`src/rtl/lib_pkt_arbiter_mux.sv`:
```
// ============================================================================
// Module   : lib_pkt_arbiter_mux
// Brief    : Packet-aware round-robin arbiter and mux. Grants one requester
//            per packet, then holds that grant until the EOP beat is accepted.
//            The output stage is a single registered beat that can load a new
//            beat while the current one drains.
// Revision : 1.0 - initial release
// ============================================================================
`timescale 1ns/1ps
`default_nettype none

module lib_pkt_arbiter_mux #(
    parameter int NUM_INPUTS  = 4,
    parameter int DATA_WIDTH  = 64,
    parameter int LNUM_INPUTS = $clog2(NUM_INPUTS)
) (
    input  logic                             clk,
    input  logic                             reset,
    input  logic [NUM_INPUTS-1:0]            in_valid,
    input  logic [NUM_INPUTS-1:0]            in_eop,
    input  logic [NUM_INPUTS*DATA_WIDTH-1:0] in_data,
    output logic [NUM_INPUTS-1:0]            in_ready,
    output logic                             out_valid,
    output logic [DATA_WIDTH-1:0]            out_data,
    output logic                             out_eop,
    output logic [LNUM_INPUTS-1:0]           out_src,
    input  logic                             out_ready
);

    // After reset the pointer sits on the last input so input 0 is searched first.
    localparam logic [LNUM_INPUTS-1:0] C_LAST_IDX = LNUM_INPUTS'(NUM_INPUTS - 1);

    typedef enum logic [0:0] {
        ST_IDLE   = 1'b0,
        ST_LOCKED = 1'b1
    } state_t;

    state_t                  r_state;
    state_t                  w_state_next;
    logic [LNUM_INPUTS-1:0]  r_last_grant;
    logic [LNUM_INPUTS-1:0]  w_last_grant_next;
    logic [LNUM_INPUTS-1:0]  r_lock_id;
    logic [LNUM_INPUTS-1:0]  w_lock_id_next;

    logic                    r_out_valid;
    logic [DATA_WIDTH-1:0]   r_out_data;
    logic                    r_out_eop;
    logic [LNUM_INPUTS-1:0]  r_out_src;

    logic                    w_load_en;
    logic [LNUM_INPUTS-1:0]  w_winner;
    logic                    w_winner_found;
    logic [LNUM_INPUTS-1:0]  w_sel;
    logic [NUM_INPUTS-1:0]   w_ready;
    logic                    w_xfer;
    logic [DATA_WIDTH-1:0]   w_sel_data;
    logic                    w_sel_eop;

    // The output register can take a beat when it is empty or draining this cycle.
    assign w_load_en = !r_out_valid || out_ready;

    // Round-robin search: first valid requester after last_grant, wrapping.
    always_comb begin
        int w_idx;
        w_idx          = 0;
        w_winner       = '0;
        w_winner_found = 1'b0;
        for (int k = 1; k <= NUM_INPUTS; k++) begin
            w_idx = (int'(r_last_grant) + k) % NUM_INPUTS;
            if (!w_winner_found && in_valid[LNUM_INPUTS'(w_idx)]) begin
                w_winner       = LNUM_INPUTS'(w_idx);
                w_winner_found = 1'b1;
            end
        end
    end

    // Grant generation: depends only on state, in_valid and load_en (never on data/eop).
    always_comb begin
        w_ready = '0;
        w_sel   = w_winner;
        if (!reset) begin
            case (r_state)
                ST_IDLE: begin
                    w_sel = w_winner;
                    if (w_winner_found) begin
                        w_ready[w_winner] = w_load_en;
                    end
                end
                ST_LOCKED: begin
                    // Only the locked requester may proceed; a gap on it is a bubble.
                    w_sel              = r_lock_id;
                    w_ready[r_lock_id] = w_load_en;
                end
                default: begin
                    w_sel = w_winner;
                end
            endcase
        end
    end

    assign in_ready  = w_ready;
    assign w_xfer    = |(in_valid & w_ready);
    assign w_sel_eop = in_eop[w_sel];

    // Payload mux for the selected requester.
    always_comb begin
        w_sel_data = '0;
        for (int i = 0; i < NUM_INPUTS; i++) begin
            if (LNUM_INPUTS'(i) == w_sel) begin
                w_sel_data = in_data[i*DATA_WIDTH +: DATA_WIDTH];
            end
        end
    end

    // Next-state logic: lock on a non-EOP beat, release and advance pointer on EOP.
    always_comb begin
        w_state_next      = r_state;
        w_last_grant_next = r_last_grant;
        w_lock_id_next    = r_lock_id;
        if (w_xfer) begin
            case (r_state)
                ST_IDLE: begin
                    if (w_sel_eop) begin
                        w_last_grant_next = w_sel;
                    end else begin
                        w_state_next   = ST_LOCKED;
                        w_lock_id_next = w_sel;
                    end
                end
                ST_LOCKED: begin
                    if (w_sel_eop) begin
                        w_state_next      = ST_IDLE;
                        w_last_grant_next = r_lock_id;
                    end
                end
                default: begin
                    w_state_next = ST_IDLE;
                end
            endcase
        end
    end

    // Arbitration state registers.
    always_ff @(posedge clk) begin
        if (reset) begin
            r_state      <= ST_IDLE;
            r_last_grant <= C_LAST_IDX;
            r_lock_id    <= '0;
        end else begin
            r_state      <= w_state_next;
            r_last_grant <= w_last_grant_next;
            r_lock_id    <= w_lock_id_next;
        end
    end

    // Output beat register: load on input transfer, clear on drain, else hold.
    always_ff @(posedge clk) begin
        if (reset) begin
            r_out_valid <= 1'b0;
            r_out_data  <= '0;
            r_out_eop   <= 1'b0;
            r_out_src   <= '0;
        end else if (w_xfer) begin
            r_out_valid <= 1'b1;
            r_out_data  <= w_sel_data;
            r_out_eop   <= w_sel_eop;
            r_out_src   <= w_sel;
        end else if (out_ready) begin
            r_out_valid <= 1'b0;
        end
    end

    assign out_valid = r_out_valid;
    assign out_data  = r_out_data;
    assign out_eop   = r_out_eop;
    assign out_src   = r_out_src;

endmodule

`default_nettype wire
```
`config.mk`:
```
export PLATFORM = ihp-sg13g2
export DESIGN_NAME = lib_pkt_arbiter_mux
export DESIGN_NICKNAME = d
export VERILOG_FILES = /design/src/rtl/lib_pkt_arbiter_mux.sv
export SDC_FILE = /design/constraint.sdc
export NUM_CORES = 1
export LEC_CHECK = 0
export BUFFER_PORTS_ARGS = -buffer_cell sg13g2_buf_2
export CAP_MARGIN = 30
export CORE_MARGIN = 20
export CORE_UTILIZATION = 42
export DETAILED_ROUTE_END_ITERATION = 7
export GPL_TIMING_DRIVEN = 0
export PLACE_DENSITY = 0.85
export SLEW_MARGIN = 5
export SYNTH_ARGS = -nofsm -noshare
export SYNTH_HDL_FRONTEND = slang
export SYNTH_SLANG_ARGS = --single-unit
export TNS_END_PERCENT = 10
```
`constraint.sdc`:
```
create_clock -name clk -period 1.45 [get_ports clk]
set_input_delay 0 -clock clk [delete_from_list [all_inputs] [get_ports clk]]
set_output_delay 0 -clock clk [all_outputs]
set_load 0.005 [all_outputs]
```
==> flow_summary.json, run 1 <==
{
  "outcome": "finished with violations",
  "grt_antenna_before_repair": 0,
  "endpoint_kind": "flip-flop",
  "peakVddDrop_uv": 5640,
  "htree_levels": 4,
  "num_vias": 8253,
  "fillers": 709,
  "portBuffers": 334,
  "cap_violations": 0,
  "crit_chain": "and2_1 -> o21ai_1 -> buf_2 -> a21oi_2 -> buf_8 -> or2_1 -> buf_8 -> buf_16 -> buf_16 -> buf_16 -> buf_1 -> a21o_1 -> a221oi_1 -> a21oi_1",
  "netlist_area_um2": 9150,
  "critical_path_required_ns": 1.61,
  "switching_share_pct": 30.4,
  "finalCritPeriodShare_pct": 116,
  "clockBufferDepth": 2,
  "leakagePower_nw": 447,
  "drt_iter0_markers": 1011,
  "slew_viol_final": 0,
  "total_power_mw": 10.9,
  "worstSetupPathType": "reg2reg",
  "seqCellArea_um2": 3580,
  "track_usage_pct": 16.2,
  "dieArea_um2": 35200,
  "p_seq_share_pct": 33.4,
  "placed_area_um2": 13100,
  "p_int_mw": 7.56,
  "multi_input_area_um2": 4860,
  "drc_errors": 0,
  "crit_buf_inv": 7,
  "grt_pass1_vias": 7932,
  "synth_seq_area_share_pct": 39.1,
  "grt_overflow": 0,
  "cts_sinks": 73,
  "die_x_um": 188,
  "hold_violations": 0,
  "clk_pin_slew_ns": 0.03,
  "taps": 0,
  "antenna_cells": 0,
  "p_clk_share_pct": 22.2,
  "design_area_um2": 17500,
  "first_pass_iters": 5,
  "cts_tree": "built",
  "std_cell_rows": 38,
  "max_stage_delay_ns": 0.21,
  "drv_fanout": 1,
  "ios": 339,
  "p_sw_mw": 3.31,
  "coreArea_um2": 21200,
  "wire_per_inst_um": 34.6,
  "combPwrFrac_pct": 44.5,
  "hpwl_mm": 27.8,
  "synth.distinct_cells": 36,
  "rsz0062_at_grt": "true",
  "tightest_slew_ns": 0.249,
  "finalSetupViolations": 69,
  "crit_fanout": 8,
  "vias_per_cell": 6.37,
  "max_clock_freq_ghz": 0.595,
  "grt_first_pass_wirelength_mm": 63.5,
  "final_net_count": 1558,
  "clock_latency_ns": 0.29,
  "ys_warn_count": 1,
  "hold-worst-slack_ns": 0.0128,
  "ys_ff_latch": 73,
  "start_util_pct": 43.2,
  "drtAntennaViolNets": 0,
  "synthToLayoutAreaGrowth_pct": 91.0,
  "gp_congestion": 0.635,
  "final.min_clock_period_ns": 1.68,
  "cts-root-buf": "buf_8",
  "critPathArrivalTime_ns": 1.85,
  "grt_max_degree": 17,
  "violations": "fanout limit, setup timing",
  "hold_path.class": "in2reg",
  "crit_path_frequent_cell": "buf_16",
  "slew_headroom_pct": 90.1,
  "synthCells": 619,
  "die_h_um": 188,
  "fin_skew_ns": 0.00904,
  "setup_slack_ns": -0.232,
  "syn_avg_cell_area_um2": 14.8,
  "start_kind": "flip-flop",
  "routed_wirelength_mm": 44.9,
  "p_per_area_nw_per_um2": 622,
  "crit_slowest_cell": "dfrbpq_2",
  "synthFlopType": "dfrbpq_1",
  "critPathTopFamily": "buffers and inverters",
  "final_core_util_pct": 82.5,
  "drive_gt1_share_pct": 36.3,
  "cts_buffers": 17
}
## logic make-up after synthesis
logic type,after synthesis,synth area share [%]
AOI/OAI and AO/OA,308,36.7
buffers and inverters,78,8.27
DFF,73,39.1
muxes,9,1.80
other,1,0.0793
and+or+nand+nor,150,14.1
## per-stage QoR
step | TNS (ns) | cells | worst slack, ns
finish | -7.64 | 1296 | -0.232
global route | -13.31 | 1296 | -0.296
CTS | -5.74 | 1290 | -0.148
detailed placement | -35.84 | 1080 | -0.791
global placement | -12.01 | 1025 | -0.433
floorplan | -0.0646 | 691 | -0.0187
## cells in the mapped netlist, types with 3 or more instances
cell	instances	share of area, %
dfrbpq_1	73	39
nor2b_1	7	0.69
nand2_1	59	4.7
nor3_1	3	0.30
buf_4	6	0.95
o21ai_1	99	9.8
nor2_1	9	0.71
nand3_1	5	0.50
and2_1	47	4.7
a21o_1	47	6.5
a221oi_1	68	11
buf_1	38	3.0
a22oi_1	6	0.71
a21oi_1	86	8.5
buf_8	3	0.77
mux2_1	8	1.6
buf_2	17	1.7
inv_1	9	0.54
nand2b_1	6	0.60
## sequential cells by signal, summed over array words and instances, names as in the netlist
signal,count
out_valid,1
r_state,1
out_data,64
r_last_grant,2
out_src,2
out_eop,1
r_lock_id,2
## final timing paths
check | startpoint | endpoint | slack, ns | cells after the start
max | r_last_grant[1] | out_data[18] | -0.23 | 14
min | in_data[183] | out_data[55] | 0.01 | 5
max reg2reg | r_last_grant[1] | out_data[18] | -0.23 | 14
min reg2reg | out_src[1] | out_src[1] | 0.32 | 2
## per-layer routing
| metal | track usage, % | vias to the layer above | routed length, um | share of wire [%] |
|---|---|---|---|---|
| Metal1 | - | 3628 | - | - |
| Metal2 | 44.9 | 3917 | 22700 | 51 |
| Metal3 | 20.5 | 702 | 16400 | 36 |
| Metal4 | 3.00 | 6 | 5820 | 13 |
| Metal5 | 0 | - | 36 | 0.080 |
## worst reg2reg max path: cells and delay by family (launching register included)
family	cells	stage delay (ns)
flops	1	0.21
compound gates	5	0.54
buf+inv	7	0.59
simple gates	2	0.22
## cells in the final DEF, fill, tap and decap left out, types with 8 or more instances in the layout
cell           instances
a221oi_1              68
buf_4                 23
buf_16                23
o21ai_1               99
nand2_1               56
buf_1                 65
a21o_1                47
buf_8                 27
dfrbpq_1              71
and2_1                47
mux2_1                 8
dlygate4sd3_1        155
tiehi                 73
a21oi_1               83
buf_2                371
inv_1                 16
## repair_timing
| item | in CTS | in global routing |
|---|---|---|
| setup buffers | 35 | 11 |
| pin swaps | 62 | 27 |
| setup endpoints to repair | 71 | 73 |
| gates resized for setup | 125 | 28 |
| hold buffers | 154 | 1 |
| endpoints found under the hold margin | 67 | 1 |
## area by class of cell
| cell class | count | share of cell area (%) |
|---|---|---|
| tie cells | 73 | 3.03 |
| clock buffers | 17 | 4.29 |
| repair buffers | 584 | 38.9 |
| clock inverters | 7 | 0.218 |
| inverters | 11 | 0.363 |
| plain buffers | 64 | 4.90 |
| multi-input cells | 467 | 27.8 |
| flip-flops and latches | 73 | 20.5 |
## power by group through the flow
stage	logic, mW	clock network (mW)	registers, mW
after floorplan	1.98	0	3.57
final	4.83	2.41	3.63
after CTS	4.51	2.41	3.58
after global routing	5.14	2.49	3.66
after global placement	3.22	0	3.57
after detailed placement	3.45	0	3.58
Note: power is estimated with default switching activity, not from simulation.
==> inputs of run 2 (changes only) <==
--- a/config.mk
+++ b/config.mk
@@ -8,10 +8,10 @@
 export BUFFER_PORTS_ARGS = -buffer_cell sg13g2_buf_2
 export CAP_MARGIN = 30
 export CORE_MARGIN = 20
-export CORE_UTILIZATION = 42
+export CORE_UTILIZATION = 25
 export DETAILED_ROUTE_END_ITERATION = 7
 export GPL_TIMING_DRIVEN = 0
-export PLACE_DENSITY = 0.85
+export PLACE_DENSITY = 0.57
 export SLEW_MARGIN = 5
 export SYNTH_ARGS = -nofsm -noshare
 export SYNTH_HDL_FRONTEND = slang
==> run 2 against run 1 <==
  * The flow still finishes with violations (fanout limit, setup timing)
  * Combinational power grew 12%
  * Sequential power is essentially flat
  * Cell area grew 5.1%
  * Die area grew 52%
  * Count of clock-buffer cells in the layout is the same
  * Via count shrank 8.8%
  * Fmax grew 5.1%
  * Critical path type unchanged
  * Largest cell class unchanged
==> flow_summary.json, run 2 (synthesis gave the netlist of run 1 again) <==
{
  "drt_iter0_markers": 578,
  "crit_chain": "buf_8 -> buf_1 -> mux2_2 -> and2_1 -> a221oi_1 -> mux2_1 -> nor4_2 -> buf_8 -> buf_1 -> nand2_1 -> a21oi_1",
  "grt_overflow": 0,
  "crit_slowest_cell": "mux2_1",
  "final_net_count": 1575,
  "fin_skew_ns": 0.00462,
  "coreArea_um2": 35400,
  "endpoint_kind": "flip-flop",
  "grt_max_degree": 17,
  "r2r-start": "r_last_grant[1]",
  "instances_no_fill": 1313,
  "clk_pin_slew_ns": 0.03,
  "layout_commonest_cell": "buf_2",
  "start_util_pct": 25.9,
  "routed_wirelength_mm": 44.7,
  "die_x_um": 231,
  "cts_tree": "built",
  "design_area_um2": 18400,
  "drtAntennaViolNets": 0,
  "critPathArrivalTime_ns": 1.77,
  "cts-root-buf": "buf_8",
  "clock_latency_ns": 0.30,
  "clockBufferDepth": 2,
  "track_usage_pct": 10.8,
  "hold_start": "in_data[184]",
  "worstSetupPathType": "reg2reg",
  "hold_path.class": "in2reg",
  "max_stage_delay_ns": 0.22,
  "grt_first_pass_wirelength_mm": 63.5,
  "taps": 0,
  "critical_path_required_ns": 1.62,
  "final.min_clock_period_ns": 1.60,
  "setup_tns_ns": -4.62,
  "htree_levels": 4,
  "hpwl_mm": 32.6,
  "synthToLayoutAreaGrowth_pct": 101,
  "leakagePower_nw": 1260,
  "drv_fanout": 1,
  "drive_gt1_share_pct": 36.9,
  "reg2reg_to": "r_state",
  "die_h_um": 231,
  "slew_viol_final": 0,
  "regToRegSetupSlack_ns": -0.15,
  "drc_errors": 0,
  "hold_violations": 0,
  "whs_path_depth": 5,
  "dp.cells": 1080,
  "placed_area_um2": 13100,
  "ios": 339,
  "portBuffers": 334,
  "hold_end": "out_data[56]",
  "peakVddDrop_uv": 9540,
  "vias_per_cell": 5.73,
  "gp_congestion": 0.633,
  "layout_common_cells": "350 x buf_2, 177 x dlygate4sd3_1, 99 x o21ai_1",
  "total_power_mw": 11.5,
  "wire_per_inst_um": 34.0,
  "first_pass_iters": 4,
  "dp_slack_ns": -0.918,
  "outcome": "finished with violations",
  "tightest_slew_ns": 0.243,
  "antenna_cells": 0,
  "rsz0062_at_grt": "true",
  "start_kind": "flip-flop",
  "grt_pass1_vias": 7820,
  "finalCritPeriodShare_pct": 110,
  "dieArea_um2": 53500,
  "max_clock_freq_ghz": 0.625,
  "largest_reg_flops": 64,
  "violations": "fanout limit, setup timing",
  "num_vias": 7528,
  "finalSetupViolations": 61,
  "r2r_cells": 11,
  "slew_headroom_pct": 90.3,
  "p_per_area_nw_per_um2": 624,
  "crit_fanout": 7,
  "setup_slack_ns": -0.149,
  "cts_buffers": 17,
  "cts_sinks": 73,
  "std_cell_rows": 49,
  "cap_violations": 0,
  "grt_antenna_before_repair": 0
}
## run 2: cell count changes in the layout (fill, tap and decap cells not counted), sizes merged
cell	delta
buf	-5
dlygate4sd3	+22
## run 2: critical path: cells and delay by family (launching register included)
kind,cells,cell delay [ns]
buf+inv,4,0.37
mux,2,0.41
simple gates,3,0.31
compound gates,2,0.20
flops,1,0.18
## run 2: cell type report
cell class / count / area (um^2)
Clock inverter: 7 / 38.1
Inverter: 11 / 70.8
Multi-Input combinational cell: 467 / 4880
Fill cell: 1992 / 17000
Timing Repair Buffer: 603 / 7420
Clock buffer: 17 / 749
Tie cell: 73 / 530
Buffer: 62 / 1100
Sequential cell: 73 / 3580
## run 2: what timing repair did
| item | CTS | global route |
|---|---|---|
| resized for setup | 168 | 49 |
| pin swaps | 76 | 47 |
| endpoints found under the setup margin | 71 | 72 |
| hold buffers | 177 | 0 |
| endpoints found under the hold margin | 69 | 0 |
| setup buffers | 26 | 18 |
## run 2: worst max-delay path by stage
stage / slack (ns) / start / end / depth (start not counted)
finish: -0.15 / r_last_grant[1] / r_state / 11
floorplan: -0.02 / r_last_grant[1] / r_lock_id[0] / 8
global placement: -0.50 / r_last_grant[1] / r_last_grant[0] / 8
detailed placement: -0.92 / r_last_grant[0] / out_data[52] / 15
global route: -0.26 / r_last_grant[1] / r_state / 11
CTS: -0.17 / r_last_grant[0] / out_data[26] / 13
## run 2: routing by layer
metal | vias up | GRT usage, % | wire length (um)
Metal1 | 3670 | - | -
Metal2 | 3550 | 27.5 | 23400
Metal3 | 299 | 16.2 | 18800
Metal4 | 9 | 0.779 | 2470
Metal5 | - | 0 | 63
## run 2: report_power, final
part	switching (mW)	internal, mW
logic	2.41	3.02
registers	0.193	3.41
clock network	0.752	1.66
total	3.36	8.10
## run 2: stage by stage
stage                     hold slack (ns)  util, %
after floorplan                     0.135        -
after global placement              0.204     35.9
after detailed placement            0.203     37.0
after CTS                       0.0000363     50.7
after global routing              0.00667     51.9
final                             0.00153     51.9
==> inputs of run 3 (changes only) <==
--- a/config.mk
+++ b/config.mk
@@ -9,6 +9,7 @@
 export CAP_MARGIN = 30
 export CORE_MARGIN = 20
 export CORE_UTILIZATION = 25
+export CTS_BUF_LIST = sg13g2_buf_2 sg13g2_buf_4 sg13g2_buf_8
 export DETAILED_ROUTE_END_ITERATION = 7
 export GPL_TIMING_DRIVEN = 0
 export PLACE_DENSITY = 0.57
==> run 3 against run 2 <==
  * Clock power down 39%
  * Critical path type unchanged
  * Cell count decreased by 10%
  * First-iteration DRC count fell by 24%
  * Combinational power fell by 7.0%
  * Hold slack gained 0.0084 ns
  * The run still ends with fanout limit, setup timing unresolved
  * Worst setup slack better by 0.0091 ns
  * Global-route usage shrank 1.3 points
  * Cell area down 14%
  * Flip-flop and latch count did not move
  * Sequential share of layout area up 3.2 points
  * Non-clock buffer count shrank 135
  * Routed wire length is 12% lower
==> flow_summary.json, run 3 (synthesis gave the netlist of run 1 again) <==
{
  "hold-worst-slack_ns": 0.00998,
  "drt_iter0_markers": 440,
  "drive_gt1_share_pct": 41.0,
  "violations": "fanout limit, setup timing",
  "synthToLayoutAreaGrowth_pct": 72.2,
  "crit_fanout": 7,
  "start_util_pct": 25.9,
  "metal2_length_mm": 20.4,
  "tightest_slew_ns": 0.243,
  "slew_headroom_pct": 90.3,
  "final.min_clock_period_ns": 1.59,
  "hold_path.class": "in2reg",
  "htree_levels": 4,
  "hpwl_mm": 32.6,
  "taps": 0,
  "grt_pass1_vias": 7008,
  "start_kind": "flip-flop",
  "instances_no_fill": 1178,
  "antenna_cells": 0,
  "clk_pin_slew_ns": 0.03,
  "cts_buffers": 17,
  "coreArea_um2": 35400,
  "num_vias": 6610,
  "endpoint_kind": "flip-flop",
  "max_stage_delay_ns": 0.22,
  "wl_metal4_mm": 1.03,
  "worstSetupPathType": "reg2reg",
  "setup_slack_ns": -0.140,
  "hold_violations": 0,
  "largest_reg_flops": 64,
  "max_clock_freq_ghz": 0.629,
  "grt_first_pass_wirelength_mm": 56.1,
  "track_usage_pct": 9.54,
  "drc_errors": 0,
  "vias_per_cell": 5.61,
  "critical_path_required_ns": 1.55,
  "grt_max_degree": 17,
  "clock_latency_ns": 0.23,
  "cts_tree": "built",
  "outcome": "finished with violations",
  "critPathArrivalTime_ns": 1.69,
  "dp.cells": 1080,
  "gp_congestion": 0.633,
  "layout_commonest_cell": "buf_2",
  "grt_overflow": 0,
  "layout_common_cells": "357 x buf_2, 99 x o21ai_1, 81 x a21oi_1",
  "finalCritPeriodShare_pct": 110,
  "drtAntennaViolNets": 0,
  "cts_sinks": 73,
  "clockBufferDepth": 2,
  "cts-root-buf": "buf_8",
  "rsz0062_at_grt": "true",
  "total_power_mw": 10.1,
  "p_per_area_nw_per_um2": 643,
  "finalSetupViolations": 58,
  "drv_fanout": 1,
  "wire_per_inst_um": 33.5,
  "std_cell_rows": 49,
  "fin_skew_ns": 0.00432,
  "metal3_wirelength_mm": 18.0,
  "die_x_um": 231,
  "first_pass_iters": 4,
  "peakVddDrop_uv": 12600,
  "dieArea_um2": 53500,
  "dp_slack_ns": -0.918,
  "cap_violations": 0,
  "die_h_um": 231,
  "portBuffers": 334,
  "crit_slowest_cell": "mux2_1",
  "slew_viol_final": 0,
  "leakagePower_nw": 1350,
  "crit_buf_inv": 4,
  "grt_antenna_before_repair": 0,
  "critPathTopFamily": "multiplexers",
  "ios": 339,
  "final_net_count": 1440,
  "routed_wirelength_mm": 39.5,
  "crit_chain": "buf_8 -> buf_1 -> mux2_2 -> and2_1 -> a221oi_1 -> mux2_1 -> nor4_2 -> buf_8 -> buf_1 -> nand2_1 -> a21oi_1"
}
-- run 3: cell count changes in the layout (fill, tap and decap cells not counted) --
cell / change
a21oi_1: +1
a21oi_2: -1
buf_1: -1
buf_16: -15
buf_2: +7
buf_4: -2
buf_8: +10
dlygate4sd3_1: -134
nand2_1: +1
nand2_2: -1
-- run 3: timing repair --
action,in CTS,in global routing
setup buffers,29,13
hold buffers,41,2
endpoints found under the setup margin,71,72
pin swaps,78,39
resized for setup,161,47
endpoints found under the hold margin,25,1
-- run 3: routing by layer --
metal	track usage, %	vias to the layer above	part of all wire, %
Metal5	0	-	0
Metal2	23.2	3059	52
Metal1	-	3400	-
Metal3	15.5	151	46
Metal4	0.292	0	2.6
-- run 3: where the power goes --
| group | switching [mW] | internal, mW | total (mW) |
|---|---|---|---|
| Combinational | 2.30 | 2.75 | 5.05 |
| Clock | 0.606 | 0.867 | 1.47 |
| Sequential | 0.194 | 3.41 | 3.61 |
-- run 3: per-stage QoR --
stage | instance area, um^2 | setup TNS [ns] | utilization (%)
after floorplan | 9670 | -0.0646 | -
after global placement | 12700 | -18.13 | 35.9
after detailed placement | 13100 | -45.90 | 37.0
after CTS | 15300 | -5.96 | 43.2
after global routing | 15800 | -10.96 | 44.5
final | 15800 | -3.84 | 44.5
-- run 3: worst paths after layout --
path	start	endpoint	slack, ns	cells after the start
worst max-delay path	r_last_grant[1]	r_state	-0.14	11
worst min-delay path	in_data[56]	out_data[56]	0.01	3
worst max register to register	r_last_grant[1]	r_state	-0.14	11
worst min register to register	out_src[1]	out_src[1]	0.32	2
-- run 3: final cells by class --
cell class / instances / area (um^2)
tie cells: 73 / 530
clock buffers: 17 / 401
inverters: 11 / 70.8
multi-input cells: 467 / 4880
fillers: 2232 / 19600
plain buffers: 62 / 1060
clock inverters: 7 / 38.1
repair buffers: 468 / 5200
flip-flops and latches: 73 / 3580
-- run 3: worst register-to-register path, stage delays in order (launching register included) --
cell      delay (ns)
dfrbpq_1        0.19
buf_8           0.09
buf_1           0.08
mux2_2          0.19
and2_1          0.07
a221oi_1        0.14
mux2_1          0.22
nor4_2          0.18
buf_8           0.13
buf_1           0.07
nand2_1         0.05
a21oi_1         0.06
